<file path="config.mk">
export PLATFORM = ihp-sg13g2
export DESIGN_NAME = alu_arbiter_flat
export DESIGN_NICKNAME = d
export VERILOG_FILES = /design/src/rtl/alu_arbiter_if.sv /design/src/rtl/alu_arbiter.sv /design/src/flat_wrapper.sv
export SDC_FILE = /design/constraint.sdc
export NUM_CORES = 1
export LEC_CHECK = 0
export ABC_AREA = 1
export BUFFER_PORTS_ARGS = -buffer_cell sg13g2_buf_2
export CORE_MARGIN = 18
export CORE_UTILIZATION = 41
export DETAILED_ROUTE_END_ITERATION = 8
export GPL_TIMING_DRIVEN = 1
export PLACE_DENSITY = 0.91
export REMOVE_ABC_BUFFERS = 1
export SLEW_MARGIN = 20
export SYNTH_ARGS = -nofsm -noshare
export SYNTH_HDL_FRONTEND = slang
export SYNTH_SLANG_ARGS = --single-unit
export TNS_END_PERCENT = 1
</file>
<file path="constraint.sdc">
create_clock -name clk -period 2.7 [get_ports clk]
set_clock_uncertainty 0.15 [all_clocks]
set_input_delay 0.405 -clock clk [delete_from_list [all_inputs] [get_ports clk]]
set_output_delay 0.405 -clock clk [all_outputs]
set_load 0.1 [all_outputs]
</file>
<file path="src/rtl/alu_arbiter_if.sv">
`default_nettype none
// ============================================================================
//  Module   : alu_arbiter_if
//  Brief    : Bundle of the two request ports, the Alu side-band and the
//             response/APSR outputs of alu_arbiter.
//  Revision : 1.0 - initial release
// ============================================================================
interface alu_arbiter_if #(
  parameter int TAG_W = 4
);
  // Port 0 (execute stage)
  logic             req0_valid;
  logic             req0_ready;
  logic [3:0]       req0_op;
  logic [31:0]      req0_a;
  logic [31:0]      req0_b;
  logic             req0_setflags;
  logic [TAG_W-1:0] req0_tag;
  // Port 1 (address/compare unit)
  logic             req1_valid;
  logic             req1_ready;
  logic [3:0]       req1_op;
  logic [31:0]      req1_a;
  logic [31:0]      req1_b;
  logic             req1_setflags;
  logic [TAG_W-1:0] req1_tag;
  // Shared combinational Alu
  logic [3:0]       alu_opcode;
  logic [31:0]      alu_in1;
  logic [31:0]      alu_in2;
  logic [31:0]      alu_result;
  logic [3:0]       alu_flags;
  // Response stage and architectural flags
  logic             resp_valid;
  logic             resp_ready;
  logic [31:0]      resp_result;
  logic             resp_port;
  logic [TAG_W-1:0] resp_tag;
  logic             resp_err;
  logic [3:0]       apsr_nzcv;

  // Environment side: requesters, Alu and response consumer
  modport master (
    output req0_valid, req0_op, req0_a, req0_b, req0_setflags, req0_tag,
    input  req0_ready,
    output req1_valid, req1_op, req1_a, req1_b, req1_setflags, req1_tag,
    input  req1_ready,
    input  alu_opcode, alu_in1, alu_in2,
    output alu_result, alu_flags,
    input  resp_valid, resp_result, resp_port, resp_tag, resp_err, apsr_nzcv,
    output resp_ready
  );

  // Arbiter side
  modport slave (
    input  req0_valid, req0_op, req0_a, req0_b, req0_setflags, req0_tag,
    output req0_ready,
    input  req1_valid, req1_op, req1_a, req1_b, req1_setflags, req1_tag,
    output req1_ready,
    output alu_opcode, alu_in1, alu_in2,
    input  alu_result, alu_flags,
    output resp_valid, resp_result, resp_port, resp_tag, resp_err, apsr_nzcv,
    input  resp_ready
  );
endinterface
`default_nettype wire

</file>
<file path="src/rtl/alu_arbiter.sv">
`default_nettype none
// ============================================================================
//  Module   : alu_arbiter
//  Brief    : Shares one combinational Alu between two valid/ready requesters,
//             registers the result in a one-entry response stage and owns the
//             architectural APSR.NZCV register.
//  Revision : 1.0 - initial release
// ============================================================================
module alu_arbiter #(
  parameter int TAG_W    = 4,   // must match the TAG_W of the connected bus
  parameter int ARB_MODE = 0    // 0 = round-robin, 1 = fixed priority (port 0)
) (
  input  wire logic   clk,
  input  wire logic   rst,
  alu_arbiter_if.slave bus
);

  // Opcode encoding of alu_op_t; anything above EOR is reported as an error.
  localparam logic [3:0] c_OP_ADD = 4'd0;
  localparam logic [3:0] c_OP_SUB = 4'd1;
  localparam logic [3:0] c_OP_AND = 4'd2;
  localparam logic [3:0] c_OP_ORR = 4'd3;
  localparam logic [3:0] c_OP_EOR = 4'd4;

  // Registered state
  logic             r_resp_valid;
  logic [31:0]      r_resp_result;
  logic             r_resp_port;
  logic [TAG_W-1:0] r_resp_tag;
  logic             r_resp_err;
  logic [3:0]       r_apsr;
  logic             r_last_grant;

  // Arbitration and selected-request wires
  logic             w_slot_free;
  logic             w_gnt0;
  logic             w_gnt1;
  logic             w_grant;
  logic             w_sel;
  logic [3:0]       w_op;
  logic [31:0]      w_a;
  logic [31:0]      w_b;
  logic             w_setflags;
  logic [TAG_W-1:0] w_tag;
  logic             w_err;
  logic             w_arith;
  logic             w_upd_flags;
  logic [3:0]       w_apsr_next;

  // The response register can take a new op when empty or drained this cycle.
  assign w_slot_free = !r_resp_valid || bus.resp_ready;

  generate
    if (ARB_MODE == 1) begin : g_fixed_prio
      // Port 0 always wins a contest.
      always_comb begin
        w_gnt0 = w_slot_free && bus.req0_valid;
        w_gnt1 = w_slot_free && bus.req1_valid && !bus.req0_valid;
      end
    end else begin : g_round_robin
      // In a contest the port that did not win last time is granted.
      always_comb begin
        w_gnt0 = w_slot_free && bus.req0_valid &&
                 (!bus.req1_valid || r_last_grant);
        w_gnt1 = w_slot_free && bus.req1_valid &&
                 (!bus.req0_valid || !r_last_grant);
      end
    end
  endgenerate

  assign w_grant = w_gnt0 || w_gnt1;
  assign w_sel   = w_gnt1;  // port 0 drives the Alu whenever port 1 is not granted

  assign bus.req0_ready = w_gnt0;
  assign bus.req1_ready = w_gnt1;

  // Operand mux feeding the shared Alu and the capture path.
  always_comb begin
    if (w_sel) begin
      w_op       = bus.req1_op;
      w_a        = bus.req1_a;
      w_b        = bus.req1_b;
      w_setflags = bus.req1_setflags;
      w_tag      = bus.req1_tag;
    end else begin
      w_op       = bus.req0_op;
      w_a        = bus.req0_a;
      w_b        = bus.req0_b;
      w_setflags = bus.req0_setflags;
      w_tag      = bus.req0_tag;
    end
  end

  assign bus.alu_opcode = w_op;
  assign bus.alu_in1    = w_a;
  assign bus.alu_in2    = w_b;

  assign w_err       = (w_op > c_OP_EOR);
  assign w_arith     = (w_op == c_OP_ADD) || (w_op == c_OP_SUB);
  assign w_upd_flags = w_grant && w_setflags && !w_err;

  // Next APSR: arithmetic ops replace all four flags, logical ops only N and Z.
  always_comb begin
    w_apsr_next = r_apsr;
    if (w_upd_flags) begin
      if (w_arith) begin
        w_apsr_next = bus.alu_flags;
      end else begin
        w_apsr_next[3:2] = bus.alu_flags[3:2];
      end
    end
  end

  // Response stage, APSR and round-robin history.
  always_ff @(posedge clk or posedge rst) begin
    if (rst) begin
      r_resp_valid  <= 1'b0;
      r_resp_result <= 32'd0;
      r_resp_port   <= 1'b0;
      r_resp_tag    <= '0;
      r_resp_err    <= 1'b0;
      r_apsr        <= 4'd0;
      r_last_grant  <= 1'b1;
    end else begin
      r_apsr <= w_apsr_next;
      if (w_grant) begin
        r_resp_valid  <= 1'b1;
        r_resp_result <= bus.alu_result;
        r_resp_port   <= w_sel;
        r_resp_tag    <= w_tag;
        r_resp_err    <= w_err;
        r_last_grant  <= w_sel;
      end else if (w_slot_free) begin
        r_resp_valid <= 1'b0;
      end
    end
  end

  assign bus.resp_valid  = r_resp_valid;
  assign bus.resp_result = r_resp_result;
  assign bus.resp_port   = r_resp_port;
  assign bus.resp_tag    = r_resp_tag;
  assign bus.resp_err    = r_resp_err;
  assign bus.apsr_nzcv   = r_apsr;

  // Opcodes kept for readability of the encoding table above.
  logic w_unused_ops;
  assign w_unused_ops = ^{c_OP_AND, c_OP_ORR};

endmodule
`default_nettype wire

</file>
<file path="src/flat_wrapper.sv">
// flat-port wrapper written by rule: the top's interface ports become plain ports
module alu_arbiter_flat 
#(
  parameter int TAG_W    = 4,                                               
  parameter int ARB_MODE = 0                                                   
)
  (clk, rst, bus_req0_valid, bus_req0_op, bus_req0_a, bus_req0_b, bus_req0_setflags, bus_req0_tag, bus_req0_ready, bus_req1_valid, bus_req1_op, bus_req1_a, bus_req1_b, bus_req1_setflags, bus_req1_tag, bus_req1_ready, bus_alu_opcode, bus_alu_in1, bus_alu_in2, bus_alu_result, bus_alu_flags, bus_resp_valid, bus_resp_result, bus_resp_port, bus_resp_tag, bus_resp_err, bus_apsr_nzcv, bus_resp_ready);
  alu_arbiter_if #(.TAG_W(TAG_W)) bus_i ();
  input  wire logic clk;
  input  wire logic rst;
  input wire logic [$bits(bus_i.req0_valid)-1:0] bus_req0_valid;
  input wire logic [$bits(bus_i.req0_op)-1:0] bus_req0_op;
  input wire logic [$bits(bus_i.req0_a)-1:0] bus_req0_a;
  input wire logic [$bits(bus_i.req0_b)-1:0] bus_req0_b;
  input wire logic [$bits(bus_i.req0_setflags)-1:0] bus_req0_setflags;
  input wire logic [$bits(bus_i.req0_tag)-1:0] bus_req0_tag;
  output wire logic [$bits(bus_i.req0_ready)-1:0] bus_req0_ready;
  input wire logic [$bits(bus_i.req1_valid)-1:0] bus_req1_valid;
  input wire logic [$bits(bus_i.req1_op)-1:0] bus_req1_op;
  input wire logic [$bits(bus_i.req1_a)-1:0] bus_req1_a;
  input wire logic [$bits(bus_i.req1_b)-1:0] bus_req1_b;
  input wire logic [$bits(bus_i.req1_setflags)-1:0] bus_req1_setflags;
  input wire logic [$bits(bus_i.req1_tag)-1:0] bus_req1_tag;
  output wire logic [$bits(bus_i.req1_ready)-1:0] bus_req1_ready;
  output wire logic [$bits(bus_i.alu_opcode)-1:0] bus_alu_opcode;
  output wire logic [$bits(bus_i.alu_in1)-1:0] bus_alu_in1;
  output wire logic [$bits(bus_i.alu_in2)-1:0] bus_alu_in2;
  input wire logic [$bits(bus_i.alu_result)-1:0] bus_alu_result;
  input wire logic [$bits(bus_i.alu_flags)-1:0] bus_alu_flags;
  output wire logic [$bits(bus_i.resp_valid)-1:0] bus_resp_valid;
  output wire logic [$bits(bus_i.resp_result)-1:0] bus_resp_result;
  output wire logic [$bits(bus_i.resp_port)-1:0] bus_resp_port;
  output wire logic [$bits(bus_i.resp_tag)-1:0] bus_resp_tag;
  output wire logic [$bits(bus_i.resp_err)-1:0] bus_resp_err;
  output wire logic [$bits(bus_i.apsr_nzcv)-1:0] bus_apsr_nzcv;
  input wire logic [$bits(bus_i.resp_ready)-1:0] bus_resp_ready;
  assign bus_i.req0_valid = bus_req0_valid;
  assign bus_i.req0_op = bus_req0_op;
  assign bus_i.req0_a = bus_req0_a;
  assign bus_i.req0_b = bus_req0_b;
  assign bus_i.req0_setflags = bus_req0_setflags;
  assign bus_i.req0_tag = bus_req0_tag;
  assign bus_req0_ready = bus_i.req0_ready;
  assign bus_i.req1_valid = bus_req1_valid;
  assign bus_i.req1_op = bus_req1_op;
  assign bus_i.req1_a = bus_req1_a;
  assign bus_i.req1_b = bus_req1_b;
  assign bus_i.req1_setflags = bus_req1_setflags;
  assign bus_i.req1_tag = bus_req1_tag;
  assign bus_req1_ready = bus_i.req1_ready;
  assign bus_alu_opcode = bus_i.alu_opcode;
  assign bus_alu_in1 = bus_i.alu_in1;
  assign bus_alu_in2 = bus_i.alu_in2;
  assign bus_i.alu_result = bus_alu_result;
  assign bus_i.alu_flags = bus_alu_flags;
  assign bus_resp_valid = bus_i.resp_valid;
  assign bus_resp_result = bus_i.resp_result;
  assign bus_resp_port = bus_i.resp_port;
  assign bus_resp_tag = bus_i.resp_tag;
  assign bus_resp_err = bus_i.resp_err;
  assign bus_apsr_nzcv = bus_i.apsr_nzcv;
  assign bus_i.resp_ready = bus_resp_ready;
  alu_arbiter #(.TAG_W(TAG_W), .ARB_MODE(ARB_MODE)) u_core (.clk(clk), .rst(rst), .bus(bus_i));
endmodule
</file>
Yosys cells after proc, flatten, opt, wreduce, memory -nomap -nowiden --
Index checks and enable logic that the tools add are counted. Widths: inputs -> output; s select.
Word-level totals: register bits after elaboration 44, latch bits 0, RAM bits 0, bits in read-only memories 0, memories kept 0
Cells by class: add/sub/neg operators 0, multipliers 0, divide/modulo/power cells 0, magnitude comparators 1, equality and inequality tests 1, shift operators 0, multiplexer cells 7, bitwise operators 0, reduce and logical (&&, ||, !) cells 19
Operators by type and width (number):
- $mux 32 | 2
- $mux 4 | 2
- $logic_and 1x1->1 | 6
- $logic_not 1->1 | 5
- $logic_or 1x1->1 | 5
- $eq 4x1->1 const B | 1
- $gt 4x3->1 const B | 1
- $logic_not 4->1 | 1
- $mux 1 | 3
- $reduce_and 2->1 | 1
- $reduce_bool 2->1 | 1

Depth between registers and ports, before layout --
Gate-level depths: netlist of the first run.
depth after elaboration 9, gate-level depth with buffers 12

Worst setup path after synthesis of the first run --
No wires, ideal clock.
path type flip-flop to output port, start point register u_core.r_resp_valid (netlist: u_core.bus.resp_valid), end point output bus_alu_in2[15], arrival time 1499 ps, required time 2145 ps, setup slack 646 ps, stages on the path, launching flop included 7, path buffers 3, cells stage by stage dfrbpq_1 -> nand2b_2 -> nand2_2 -> buf_4 -> buf_4 -> buf_4 -> mux2_1
On the way: cells in the longest elaborated chain, start to end 5
Ends and longest elaborated chain:
- from (decl) | line alu_arbiter.sv:26 | logic r_resp_valid;
- from (signal assigned) | line alu_arbiter.sv:117 | r_resp_valid <= 1'b0;
- from (signal assigned) | line alu_arbiter.sv:127 | r_resp_valid <= 1'b1;
- from (signal assigned) | line alu_arbiter.sv:134 | r_resp_valid <= 1'b0;
- $logic_not 1->1 | line alu_arbiter.sv:51 | assign w_slot_free = !r_resp_valid || bus.resp_ready;
- $logic_or 1x1->1 | line alu_arbiter.sv:51
- $logic_and 1x1->1 (2 in a row) | line alu_arbiter.sv:65 | w_gnt1 = w_slot_free && bus.req1_valid &&
- $mux 32 | line alu_arbiter.sv:79 | if (w_sel) begin
- to (decl) | line flat_wrapper.sv:27 | output wire logic [$bits(bus_i.alu_in2)-1:0] bus_alu_in2;
Every way passes these cells.

Worst setup path in the final report of the first run --
start point input bus_resp_ready, end point output bus_alu_in1[27]
On the way: cells in the longest elaborated chain, start to end 4
Ends and longest elaborated chain:
- from (decl) | line flat_wrapper.sv:36 | input wire logic [$bits(bus_i.resp_ready)-1:0] bus_resp_ready;
- $logic_or 1x1->1 | line alu_arbiter.sv:51
- $logic_and 1x1->1 (2 in a row) | line alu_arbiter.sv:65
- $mux 32 | line alu_arbiter.sv:79
- to (decl) | line flat_wrapper.sv:26 | output wire logic [$bits(bus_i.alu_in1)-1:0] bus_alu_in1;
Every way passes these cells.

==> reports/qor.csv, run 1 <==
stage,metric,value,unit
grt,initial antenna violation count,0,
run,max-cap viol count,0,
grt,first-pass GRT wire length,27.06,mm
clock_tree,Clock Latency Late Sink,0.23,ns
die,Well-Tap Cells,0,
detailed_routing,Post-route DRC,0,
sta,Final Cycle Share,0.8020,
clock_tree,clock sinks,44,
grt,GRT overflow,0,
critical_path,endpoint class of the critical path,primary output,
synthesis,Post-Syn Instances,226,
placed_design,Post-DP Area,7697,µm²
placed_design,pre-CTS setup slack,0.5503,ns
critical_path,CP Launch Type,primary input,
sta,max-slew violation count,0,
sta,fin crit period,2.165,ns
detailed_routing,Via density,5.722,
sta,Rel. slew slack,0.8989,
clock_tree,Resize count post-CTS,0,
final_layout,"Design Area, Final",7849,µm²
synthesis,"Seq/Total Area, Yosys",0.4626,
clock_tree,clk root buf,buf_4,
min_path,HP Class,reg2reg,
synthesis,Mapped Area,4659,µm²
clock_tree,CTS Buffer Depth,2,
die,full die area,20340,µm²
final_layout,Synth-to-Final Area Change,68.46,%
detailed_routing,total wire length,20.19,mm
sta,setup violators final,0,
sta,max-fanout violation count,0,
clock_tree,TritonCTS Buffers,9,
critical_path,critical path class,in2out,
grt,GRT Total Usage,0.1295,
sta,fmax,0.4618,GHz
sta,Final WS setup,0.5346,ns
detailed_routing,first-iteration detailed-routing DRC count,251,
placed_design,gpl congestion,0.6142,
synthesis,library cells used by synthesis,20,
clock_tree,H-tree levels,3,
clock_tree,Post-CTS Setup Bufs,0,
final_layout,final core utilization,0.7250,
synthesis,Syn. warnings,1,
pwr,Power per Cell Area,483.0,nW/µm²
final_layout,antenna cells,0,
sta,Slew @ Worst Pin,0.2535,ns
detailed_routing,DRT antenna net count,0,
placed_design,IO buf count,299,
grt,largest net degree at the start of global routing,9,
detailed_routing,first-pass iteration count of the detailed router,4,
critical_path,crit path max fanout,8,
die,Die Span X,142.6,µm
synthesis,syn avg cell area,20.62,µm²
final_layout,share of cells above drive strength 1,0.5818,
die,Initial Util,0.4304,
sta,Final Hold Fails,0,
die,I/O pin cnt,300,
critical_path,WP data required,2.14,ns
grt,vias in the first global route,3078,
die,Site Rows,27,
pwr,Overall Power,0.003791,W
clock_tree,hold buffers post-CTS,0,
outcome,outcome,finished clean,
final_layout,most frequent cells in the layout,"291 x buf_2, 96 x mux2_1, 44 x dfrbpq_1, 24 x nand2_1, 24 x buf_1",
final_layout,"commonest non-fill, non-tap cell in the layout",buf_2,
clock_tree,CTS tree,done,
clock_tree,clk slew on worst S/H paths,0.04,ns
synthesis,Yosys reg bits,44,
sta,RSZ-0062 raised after global routing,false,
placed_design,DP Wirelength,18.15,mm
detailed_routing,WL/cell,36.71,µm
final_layout,fin nets,735,
detailed_routing,routed vias,3147,
die,Placeable Area,10830,µm²
pwr,Peak VDD IR,6279,µV
critical_path,CP arrival,1.61,ns
pwr,leakage,257.4,nW
die,Die Ht,142.6,µm
## state kept, by name, summed over array words and instances (netlist names)
register                flops
u_core.r_last_grant         1
u_core.bus.apsr_nzcv        4
u_core.bus.resp_err         1
u_core.bus.resp_tag         4
u_core.bus.resp_result     32
u_core.bus.resp_port        1
u_core.bus.resp_valid       1
## critical path, stage by stage
cell and delay, ns:
buf_2 0.06, nand2b_2 0.16, nand2_2 0.12, buf_1 0.19
buf_1 0.26, mux2_1 0.22, buf_2 0.20
## report_power, final
group / internal [W] / total, W / switching, W
Sequential: 0.00117 / 0.00125 / 0.0000798
Combinational: 0.000599 / 0.00227 / 0.00168
Clock: 0.000127 / 0.000267 / 0.000140
Total: 0.00190 / 0.00379 / 0.00190
## cells in the mapped netlist (all sizes together)
| cell type | instances | area share |
|---|---|---|
| dfrbpq | 44 | 0.46 |
| nand2b | 3 | 0.0070 |
| mux2 | 96 | 0.37 |
| nor2b | 1 | 0.0027 |
| inv | 12 | 0.015 |
| buf | 12 | 0.030 |
| nand2 | 28 | 0.047 |
| nand3 | 5 | 0.0097 |
| a21o | 2 | 0.0055 |
| a21oi | 7 | 0.016 |
| nand4 | 3 | 0.0070 |
| o21ai | 7 | 0.014 |
| nor2 | 6 | 0.010 |
## area by class of cell
cell class                 count  area, µm²
clock buffer                   9      130.6
clock inverter                 4      21.77
fill                         492       2977
inverter                      12      70.76
multi-input combinational    158       2293
sequential                    44       2156
timing repair buffer         323       3177
## final timing paths
check	cells after the start	end	from	slack (ns)
hold reg to reg	2	u_core.bus.resp_tag[0]	u_core.bus.resp_tag[0]	0.14
max in group asynchronous	4	u_core.bus.resp_tag[2]	rst	1.50
min in group asynchronous	2	u_core.bus.resp_result[27]	rst	0.35
setup / recovery	7	bus_alu_in1[27]	bus_resp_ready	0.53
hold / removal	2	u_core.bus.resp_tag[0]	u_core.bus.resp_tag[0]	0.14
setup reg to reg	7	u_core.bus.resp_result[5]	u_core.bus.resp_valid	0.93
## logic make-up after synthesis
group / synth area share
buffers and inverters: 0.04517
DFF: 0.4626
and+or+nand+nor: 0.08333
AOI/OAI and AO/OA: 0.03505
muxes: 0.3738
## layer usage
layer   track usage  up-vias  wire [µm]
Metal4     0.003919        0        866
Metal1            -     1473          -
Metal5            0        -          0
Metal2       0.3571     1535      11380
Metal3       0.1789      139       7948
## stage by stage
stage / setup TNS (ns) / std cells / hold slack (ns)
2_1_floorplan: -12.40 / 214 / 0.1519
3_3_place_gp: 0 / 537 / 0.1288
3_5_place_dp: 0 / 537 / 0.1343
4_1_cts: 0 / 550 / 0.1468
5_1_grt: 0 / 550 / 0.1624
6_report: 0 / 550 / 0.1424
(Power assumes the default switching activity.)
==> inputs of run 2 (changes only) <==
--- a/config.mk
+++ b/config.mk
@@ -8,10 +8,10 @@
 export ABC_AREA = 1
 export BUFFER_PORTS_ARGS = -buffer_cell sg13g2_buf_2
 export CORE_MARGIN = 18
-export CORE_UTILIZATION = 41
+export CORE_UTILIZATION = 34
 export DETAILED_ROUTE_END_ITERATION = 8
 export GPL_TIMING_DRIVEN = 1
-export PLACE_DENSITY = 0.91
+export PLACE_DENSITY = 0.81
 export REMOVE_ABC_BUFFERS = 1
 export SLEW_MARGIN = 20
 export SYNTH_ARGS = -nofsm -noshare
==> constraint.sdc (replaced) <==
create_clock -name clk -period 1.75 [get_ports clk]
set_clock_uncertainty 0.15 [all_clocks]
set_input_delay 0.2625 -clock clk [delete_from_list [all_inputs] [get_ports clk]]
set_output_delay 0.2625 -clock clk [all_outputs]
set_load 0.1 [all_outputs]
==> reports/qor.csv, run 2 (synthesized netlist as in run 1, its figures left out) <==
stage,metric,value,unit,change
outcome,outcome,finished clean,,
critical_path,CP bufs+invs,3,,-1
pwr,Overall Power,0.006619,W,+75%
final_layout,max reg flops,32,,unchanged
clock_tree,clock sinks,44,,unchanged
grt,GRT Total Usage,0.1323,,+0.002800
sta,setup TNS,0,ns,unchanged
final_layout,"Design Area, Final",9919,µm²,+26%
die,I/O pin cnt,300,,unchanged
critical_path,critical path's largest stage delay,0.24,ns,-0.02 ns
min_path,worst hold stages,3,,+1
detailed_routing,Post-route DRC,0,,unchanged
pwr,Peak VDD IR,11470,µV,+83%
final_layout,share of cells above drive strength 1,0.6025,,+0.02070
grt,initial antenna violation count,0,,unchanged
final_layout,fin nets,741,,+0.82%
sta,Rel. slew slack,0.9093,,+0.01040
sta,max-slew violation count,0,,unchanged
sta,Final Cycle Share,0.9656,,
placed_design,DP Wirelength,21.66,mm,+19%
final_layout,Synth-to-Final Area Change,112.9,%,
final_layout,"commonest non-fill, non-tap cell in the layout",buf_2,,
detailed_routing,Via density,5.793,,+1.2%
critical_path,Reg2Reg Depth,10,,+3
sta,max-fanout violation count,0,,unchanged
grt,vias in the first global route,3286,,+6.8%
final_layout,most frequent cells in the layout,"245 x buf_2, 93 x mux2_1, 62 x buf_16, 44 x dfrbpq_1, 24 x nand2_1",,
critical_path,Top delay family on crit path,buffers and inverters,,
pwr,leakage,343.6,nW,+33%
die,Die Span X,153.1,µm,+7.3%
clock_tree,H-tree levels,3,,unchanged
die,Site Rows,30,,+11%
clock_tree,Post-CTS Setup Bufs,0,,unchanged
critical_path,WP data required,1.34,ns,-0.80 ns
critical_path,CP dominant cell by count,buf_2,,
detailed_routing,first-pass iteration count of the detailed router,6,,+2
critical_path,worst reg2reg path startpoint,u_core.r_last_grant,,
critical_path,Critical Path End,bus_alu_in2[21],,
detailed_routing,WL/cell,42.75,µm,+16%
detailed_routing,total wire length,23.77,mm,+18%
die,Initial Util,0.3523,,-0.07810
sta,fmax,0.5918,GHz,
clock_tree,Clock Latency Late Sink,0.22,ns,about the same
detailed_routing,DRT antenna net count,0,,unchanged
placed_design,IO buf count,299,,unchanged
final_layout,final core utilization,0.7499,,+0.02494
critical_path,CP arrival,1.28,ns,-0.33 ns
min_path,HP Class,in2reg,,
detailed_routing,first-iteration detailed-routing DRC count,204,,-19%
sta,Final Hold Fails,0,,unchanged
clock_tree,TritonCTS Buffers,9,,unchanged
critical_path,Worst R2R End,u_core.bus.apsr_nzcv[2],,
pwr,Power per Cell Area,667.2,nW/µm²,+38%
critical_path,critical path's slowest cell,mux2_1,,
sta,fin crit period,1.690,ns,
critical_path,crit path max fanout,7,,-1
grt,first-pass GRT wire length,31.79,mm,+17%
placed_design,Post-DP Area,9738,µm²,+27%
clock_tree,CTS tree,done,,
die,full die area,23430,µm²,+15%
sta,hold_ws,0.06033,ns,-0.08211 ns
critical_path,CP Launch Type,register,,
grt,largest net degree at the start of global routing,9,,unchanged
clock_tree,clk root buf,buf_4,,
clock_tree,CTS Buffer Depth,2,,unchanged
critical_path,CP Launch Point,u_core.bus.resp_valid,,
critical_path,Worst R2R Setup Slack,0.24,ns,-0.69 ns
sta,Slew @ Worst Pin,0.2274,ns,-0.02607 ns
die,Well-Tap Cells,0,,unchanged
critical_path,CP cell instances,nand2b_2 > nand2_2 > buf_2 > buf_2 > mux2_1 > buf_16,,
critical_path,Crit path depth,6,,-1
final_layout,antenna cells,0,,unchanged
run,max-cap viol count,0,,unchanged
sta,setup violators final,0,,unchanged
detailed_routing,routed vias,3221,,+2.4%
sta,RSZ-0062 raised after global routing,true,,
critical_path,endpoint class of the critical path,primary output,,
die,Placeable Area,13230,µm²,+22%
placed_design,gpl congestion,0.6098,,-0.72%
grt,GRT overflow,0,,unchanged
die,Die Ht,153.1,µm,+7.3%
clock_tree,clk slew on worst S/H paths,0.05,ns,about the same
critical_path,critical path class,reg2out,,
[run 2: cell types whose count changed in the layout (fill, tap and decap cells not counted), sizes merged]
cell | previous run | this run
buf | 332 | 338
[run 2: through the flow]
step	setup WS (ns)	instances
after floorplan	-1.472	214
after global placement	0.05153	543
after detailed placement	-0.003281	543
after CTS	0.007380	556
after global routing	-0.02883	556
final	0.06026	556
[run 2: final cells by class]
class                   instances  area, µm²
clock buffers                   9      130.6
clock inverters                 4      21.77
fillers                       546       3308
inverters                      12      70.76
multi-input cells             158       2299
flip-flops and latches         44       2156
repair buffers                329       5242
[run 2: worst reg2reg max path: stages (launching register included)]
cell	delay [ns]
dfrbpq_1	0.20
nand2_2	0.06
nand2_2	0.07
nand2_2	0.10
buf_1	0.18
inv_2	0.10
nand2_1	0.09
a21oi_2	0.13
nor2b_2	0.18
nand2_1	0.07
o21ai_1	0.05
[run 2: what timing repair did]
action	in CTS	in global routing
gates cloned	0	0
endpoints found under the hold margin	0	0
hold buffers	0	0
resized for setup	5	7
endpoints found under the setup margin	26	44
[run 2: power by group]
group	switching, W	total (W)	internal, W
sequential	0.000128	0.00193	0.00180
clock	0.000216	0.000412	0.000196
combinational	0.00274	0.00427	0.00154
[run 2: how the worst min path moves through the flow]
stage | from | endpoint | slack (ns)
floorplan | u_core.r_last_grant | u_core.r_last_grant | 0.15
CTS | bus_alu_flags[3] | u_core.bus.apsr_nzcv[3] | 0.04
global route | bus_alu_flags[0] | u_core.bus.apsr_nzcv[0] | 0.05
global placement | u_core.bus.resp_tag[3] | u_core.bus.resp_tag[3] | 0.13
detailed placement | u_core.bus.resp_tag[3] | u_core.bus.resp_tag[3] | 0.13
finish | bus_alu_flags[0] | u_core.bus.apsr_nzcv[0] | 0.06
[run 2: metal layers]
layer   up-vias  global-route usage  routed length (µm)
Metal4        0            0.008824                 932
Metal3      143              0.1694                8575
Metal1     1485                   -                   -
Metal5        -                   0                   0
Metal2     1593              0.3792               14260
==> inputs of run 3 (changes only) <==
==> constraint.sdc (replaced) <==
create_clock -name clk -period 1.75 [get_ports clk]
set_clock_uncertainty 0.15 [all_clocks]
set_input_delay 0.0875 -clock clk [delete_from_list [all_inputs] [get_ports clk]]
set_output_delay 0.0875 -clock clk [all_outputs]
set_load 0.1 [all_outputs]
==> reports/qor.csv, run 3 (synthesized netlist as in run 1, its figures left out) <==
stage,metric,value,unit,change
clock_tree,Clock Latency Late Sink,0.23,ns,about the same
detailed_routing,DR top layer,Metal4,,
detailed_routing,Metal4 wire length,792,µm,-15%
sta,fin crit period,1.655,ns,-0.03497 ns
final_layout,fin nets,789,,+6.5%
critical_path,Worst R2R End,u_core.bus.apsr_nzcv[0],,
final_layout,"Design Area, Final",9740,µm²,-1.8%
grt,largest net degree at the start of global routing,9,,unchanged
die,Site Rows,30,,unchanged
sta,RSZ-0062 raised after global routing,false,,
pwr,leakage,341.8,nW,-0.52%
min_path,HP Class,in2reg,,
pwr,Combinational Power Share,0.632,,-0.014
final_layout,Reg area,2156,µm²,unchanged
critical_path,worst reg2reg path startpoint,u_core.r_last_grant,,
sta,Rel. slew slack,0.9024,,-0.006886
critical_path,CP dominant cell by count,nand2_2,,
critical_path,crit path max fanout,8,,+1
detailed_routing,total wire length,22.45,mm,-5.5%
pwr,switching share of power,0.4744,,+0.009180
die,Initial Util,0.3523,,unchanged
critical_path,CP bufs+invs,3,,unchanged
pwr,Power per Cell Area,654.7,nW/µm²,-1.9%
clock_tree,clock sinks,44,,unchanged
critical_path,WP data required,1.51,ns,+0.17 ns
sta,Slew @ Worst Pin,0.2447,ns,+0.01727 ns
detailed_routing,routed vias,3273,,+1.6%
outcome,outcome,finished clean,,
sta,fmax,0.6043,GHz,+2.1%
placed_design,DP Wirelength,19.16,mm,-12%
final_layout,Synth-to-Final Area Change,109.0,%,
placed_design,gpl congestion,0.5983,,-1.9%
final_layout,antenna cells,0,,unchanged
clock_tree,clk root buf,buf_4,,
detailed_routing,first-pass iteration count of the detailed router,4,,-2
final_layout,share of cells above drive strength 1,0.5414,,-0.06113
clock_tree,CTS tree,done,,
final_layout,max reg flops,32,,unchanged
final_layout,final core utilization,0.7364,,-0.01358
final_layout,number of fillers in the final layout,553,,+1.3%
critical_path,CP Launch Type,register,,
critical_path,CP Launch Point,u_core.r_last_grant,,
grt,first-pass GRT wire length,30.43,mm,-4.3%
critical_path,critical path's slowest cell,buf_1,,
clock_tree,TritonCTS Buffers,9,,unchanged
die,Well-Tap Cells,0,,unchanged
final_layout,"commonest non-fill, non-tap cell in the layout",buf_2,,
pwr,Net Switching,0.003025,W,-1.8%
sta,max-fanout violation count,0,,unchanged
die,full die area,23430,µm²,unchanged
final_layout,area of the multi-input gates,2293,µm²,-0.24%
clock_tree,clk slew on worst S/H paths,0.05,ns,about the same
grt,vias in the first global route,3351,,+2.0%
detailed_routing,WL Metal3,8.417,mm,-1.8%
detailed_routing,WL/cell,37.17,µm,-13%
pwr,Sequential Power Share,0.302,,+0.010
run,max-cap viol count,0,,unchanged
pwr,internal power,0.003351,W,-5.3%
critical_path,Reg2Reg Depth,11,,+1
clock_tree,CTS Buffer Depth,2,,unchanged
grt,GRT overflow,0,,unchanged
detailed_routing,Via density,5.419,,-6.5%
critical_path,endpoint class of the critical path,primary output,,
critical_path,Worst R2R Setup Slack,0.24,ns,about the same
die,I/O pin cnt,300,,unchanged
placed_design,Post-DP Area,8818,µm²,-9.4%
sta,setup TNS,0,ns,unchanged
die,Die Span X,153.1,µm,unchanged
pwr,Peak VDD IR,13830,µV,+21%
critical_path,CP cell instances,nand2_2 > nand2_2 > nand2_2 > buf_4 > buf_1 > mux2_1 > buf_2,,
final_layout,most frequent cells in the layout,"266 x buf_2, 96 x mux2_1, 45 x dlygate4sd3_1, 44 x dfrbpq_1, 37 x buf_16",,
sta,max-slew violation count,0,,unchanged
detailed_routing,DRT antenna net count,0,,unchanged
detailed_routing,first-iteration detailed-routing DRC count,175,,-14%
critical_path,critical path class,reg2out,,
sta,setup violators final,0,,unchanged
grt,initial antenna violation count,0,,unchanged
critical_path,critical path's largest stage delay,0.22,ns,-0.02 ns
grt,GRT Total Usage,0.1252,,-0.007120
detailed_routing,Post-route DRC,0,,unchanged
pwr,clock share of power,0.066,,+0.004
detailed_routing,Metal2 wire length,13.24,mm,-7.1%
die,Placeable Area,13230,µm²,unchanged
sta,Final Hold Fails,0,,unchanged
critical_path,Critical Path End,bus_alu_in2[23],,
die,Die Ht,153.1,µm,unchanged
pwr,Overall Power,0.006377,W,-3.7%
critical_path,Crit path depth,7,,+1
clock_tree,H-tree levels,3,,unchanged
critical_path,CP arrival,1.42,ns,+0.14 ns
critical_path,Top delay family on crit path,buffers and inverters,,
placed_design,IO buf count,299,,unchanged
sta,Final Cycle Share,0.9456,,-0.01998
## run 3: changes by cell type in the layout (fill, tap and decap cells not counted), sizes merged
cell | before | now
dlygate4sd3 | 0 | 45
buf | 338 | 341
## run 3: per-layer routing
metal   track usage  vias up
Metal1            -     1584
Metal2       0.3576     1586
Metal3       0.1663      103
Metal4     0.001569        0
Metal5            0        -
## run 3: through the flow
step | hold slack (ns) | instances | setup WS, ns
after floorplan | 0.03689 | 214 | -1.472
after global placement | 0.1109 | 542 | 0.3166
after detailed placement | 0.1145 | 542 | 0.2552
after CTS | 0.007934 | 600 | 0.009125
after global routing | 0.01401 | 604 | 0.008556
final | 0.02168 | 604 | 0.09523
## run 3: repair_timing
| action | in CTS | in global routing |
|---|---|---|
| setup endpoints to repair | 0 | 42 |
| endpoints found under the hold margin | 41 | 0 |
| hold buffers | 45 | 0 |
| setup buffers | 0 | 4 |
| resized for setup | 0 | 1 |
## run 3: how the worst min path moves through the flow
stage          cells past startpoint             start                      end  slack (ns)
3_5_place_dp                       3  bus_alu_flags[2]  u_core.bus.apsr_nzcv[2]        0.11
5_1_grt                            3    bus_req0_valid     u_core.bus.resp_port        0.01
4_1_cts                            3    bus_req0_valid     u_core.bus.resp_port       0.008
2_1_floorplan                      2  bus_alu_flags[2]  u_core.bus.apsr_nzcv[2]        0.04
3_3_place_gp                       3  bus_alu_flags[2]  u_core.bus.apsr_nzcv[2]        0.11
6_report                           3    bus_req0_valid     u_core.bus.resp_port        0.02
## run 3: power by group through the flow
| stage | logic (W) | registers (W) | clock network (W) |
|---|---|---|---|
| after global placement | 0.00386 | 0.00192 | 0 |
| after floorplan | 0.00155 | 0.00308 | 0 |
| after CTS | 0.00402 | 0.00192 | 0.000426 |
| final | 0.00403 | 0.00192 | 0.000424 |
| after global routing | 0.00414 | 0.00195 | 0.000473 |
| after detailed placement | 0.00391 | 0.00193 | 0 |
## run 3: worst register-to-register path: stages, from the launching register on
cell,delay (ns)
dfrbpq_1,0.20
nand2_2,0.06
nand2_2,0.07
nand2_2,0.09
buf_1,0.08
buf_1,0.12
nand2_1,0.05
nand2_1,0.13
nor2_2,0.11
nand4_1,0.17
nand2_1,0.08
nand2_1,0.07
## run 3: area by class of cell
| type | instances | share of cell area |
|---|---|---|
| Sequential cell | 44 | 0.2213 |
| Clock buffer | 9 | 0.01341 |
| Inverter | 12 | 0.007265 |
| Clock inverter | 4 | 0.002235 |
| Multi-Input combinational cell | 158 | 0.2355 |
| Timing Repair Buffer | 377 | 0.5203 |
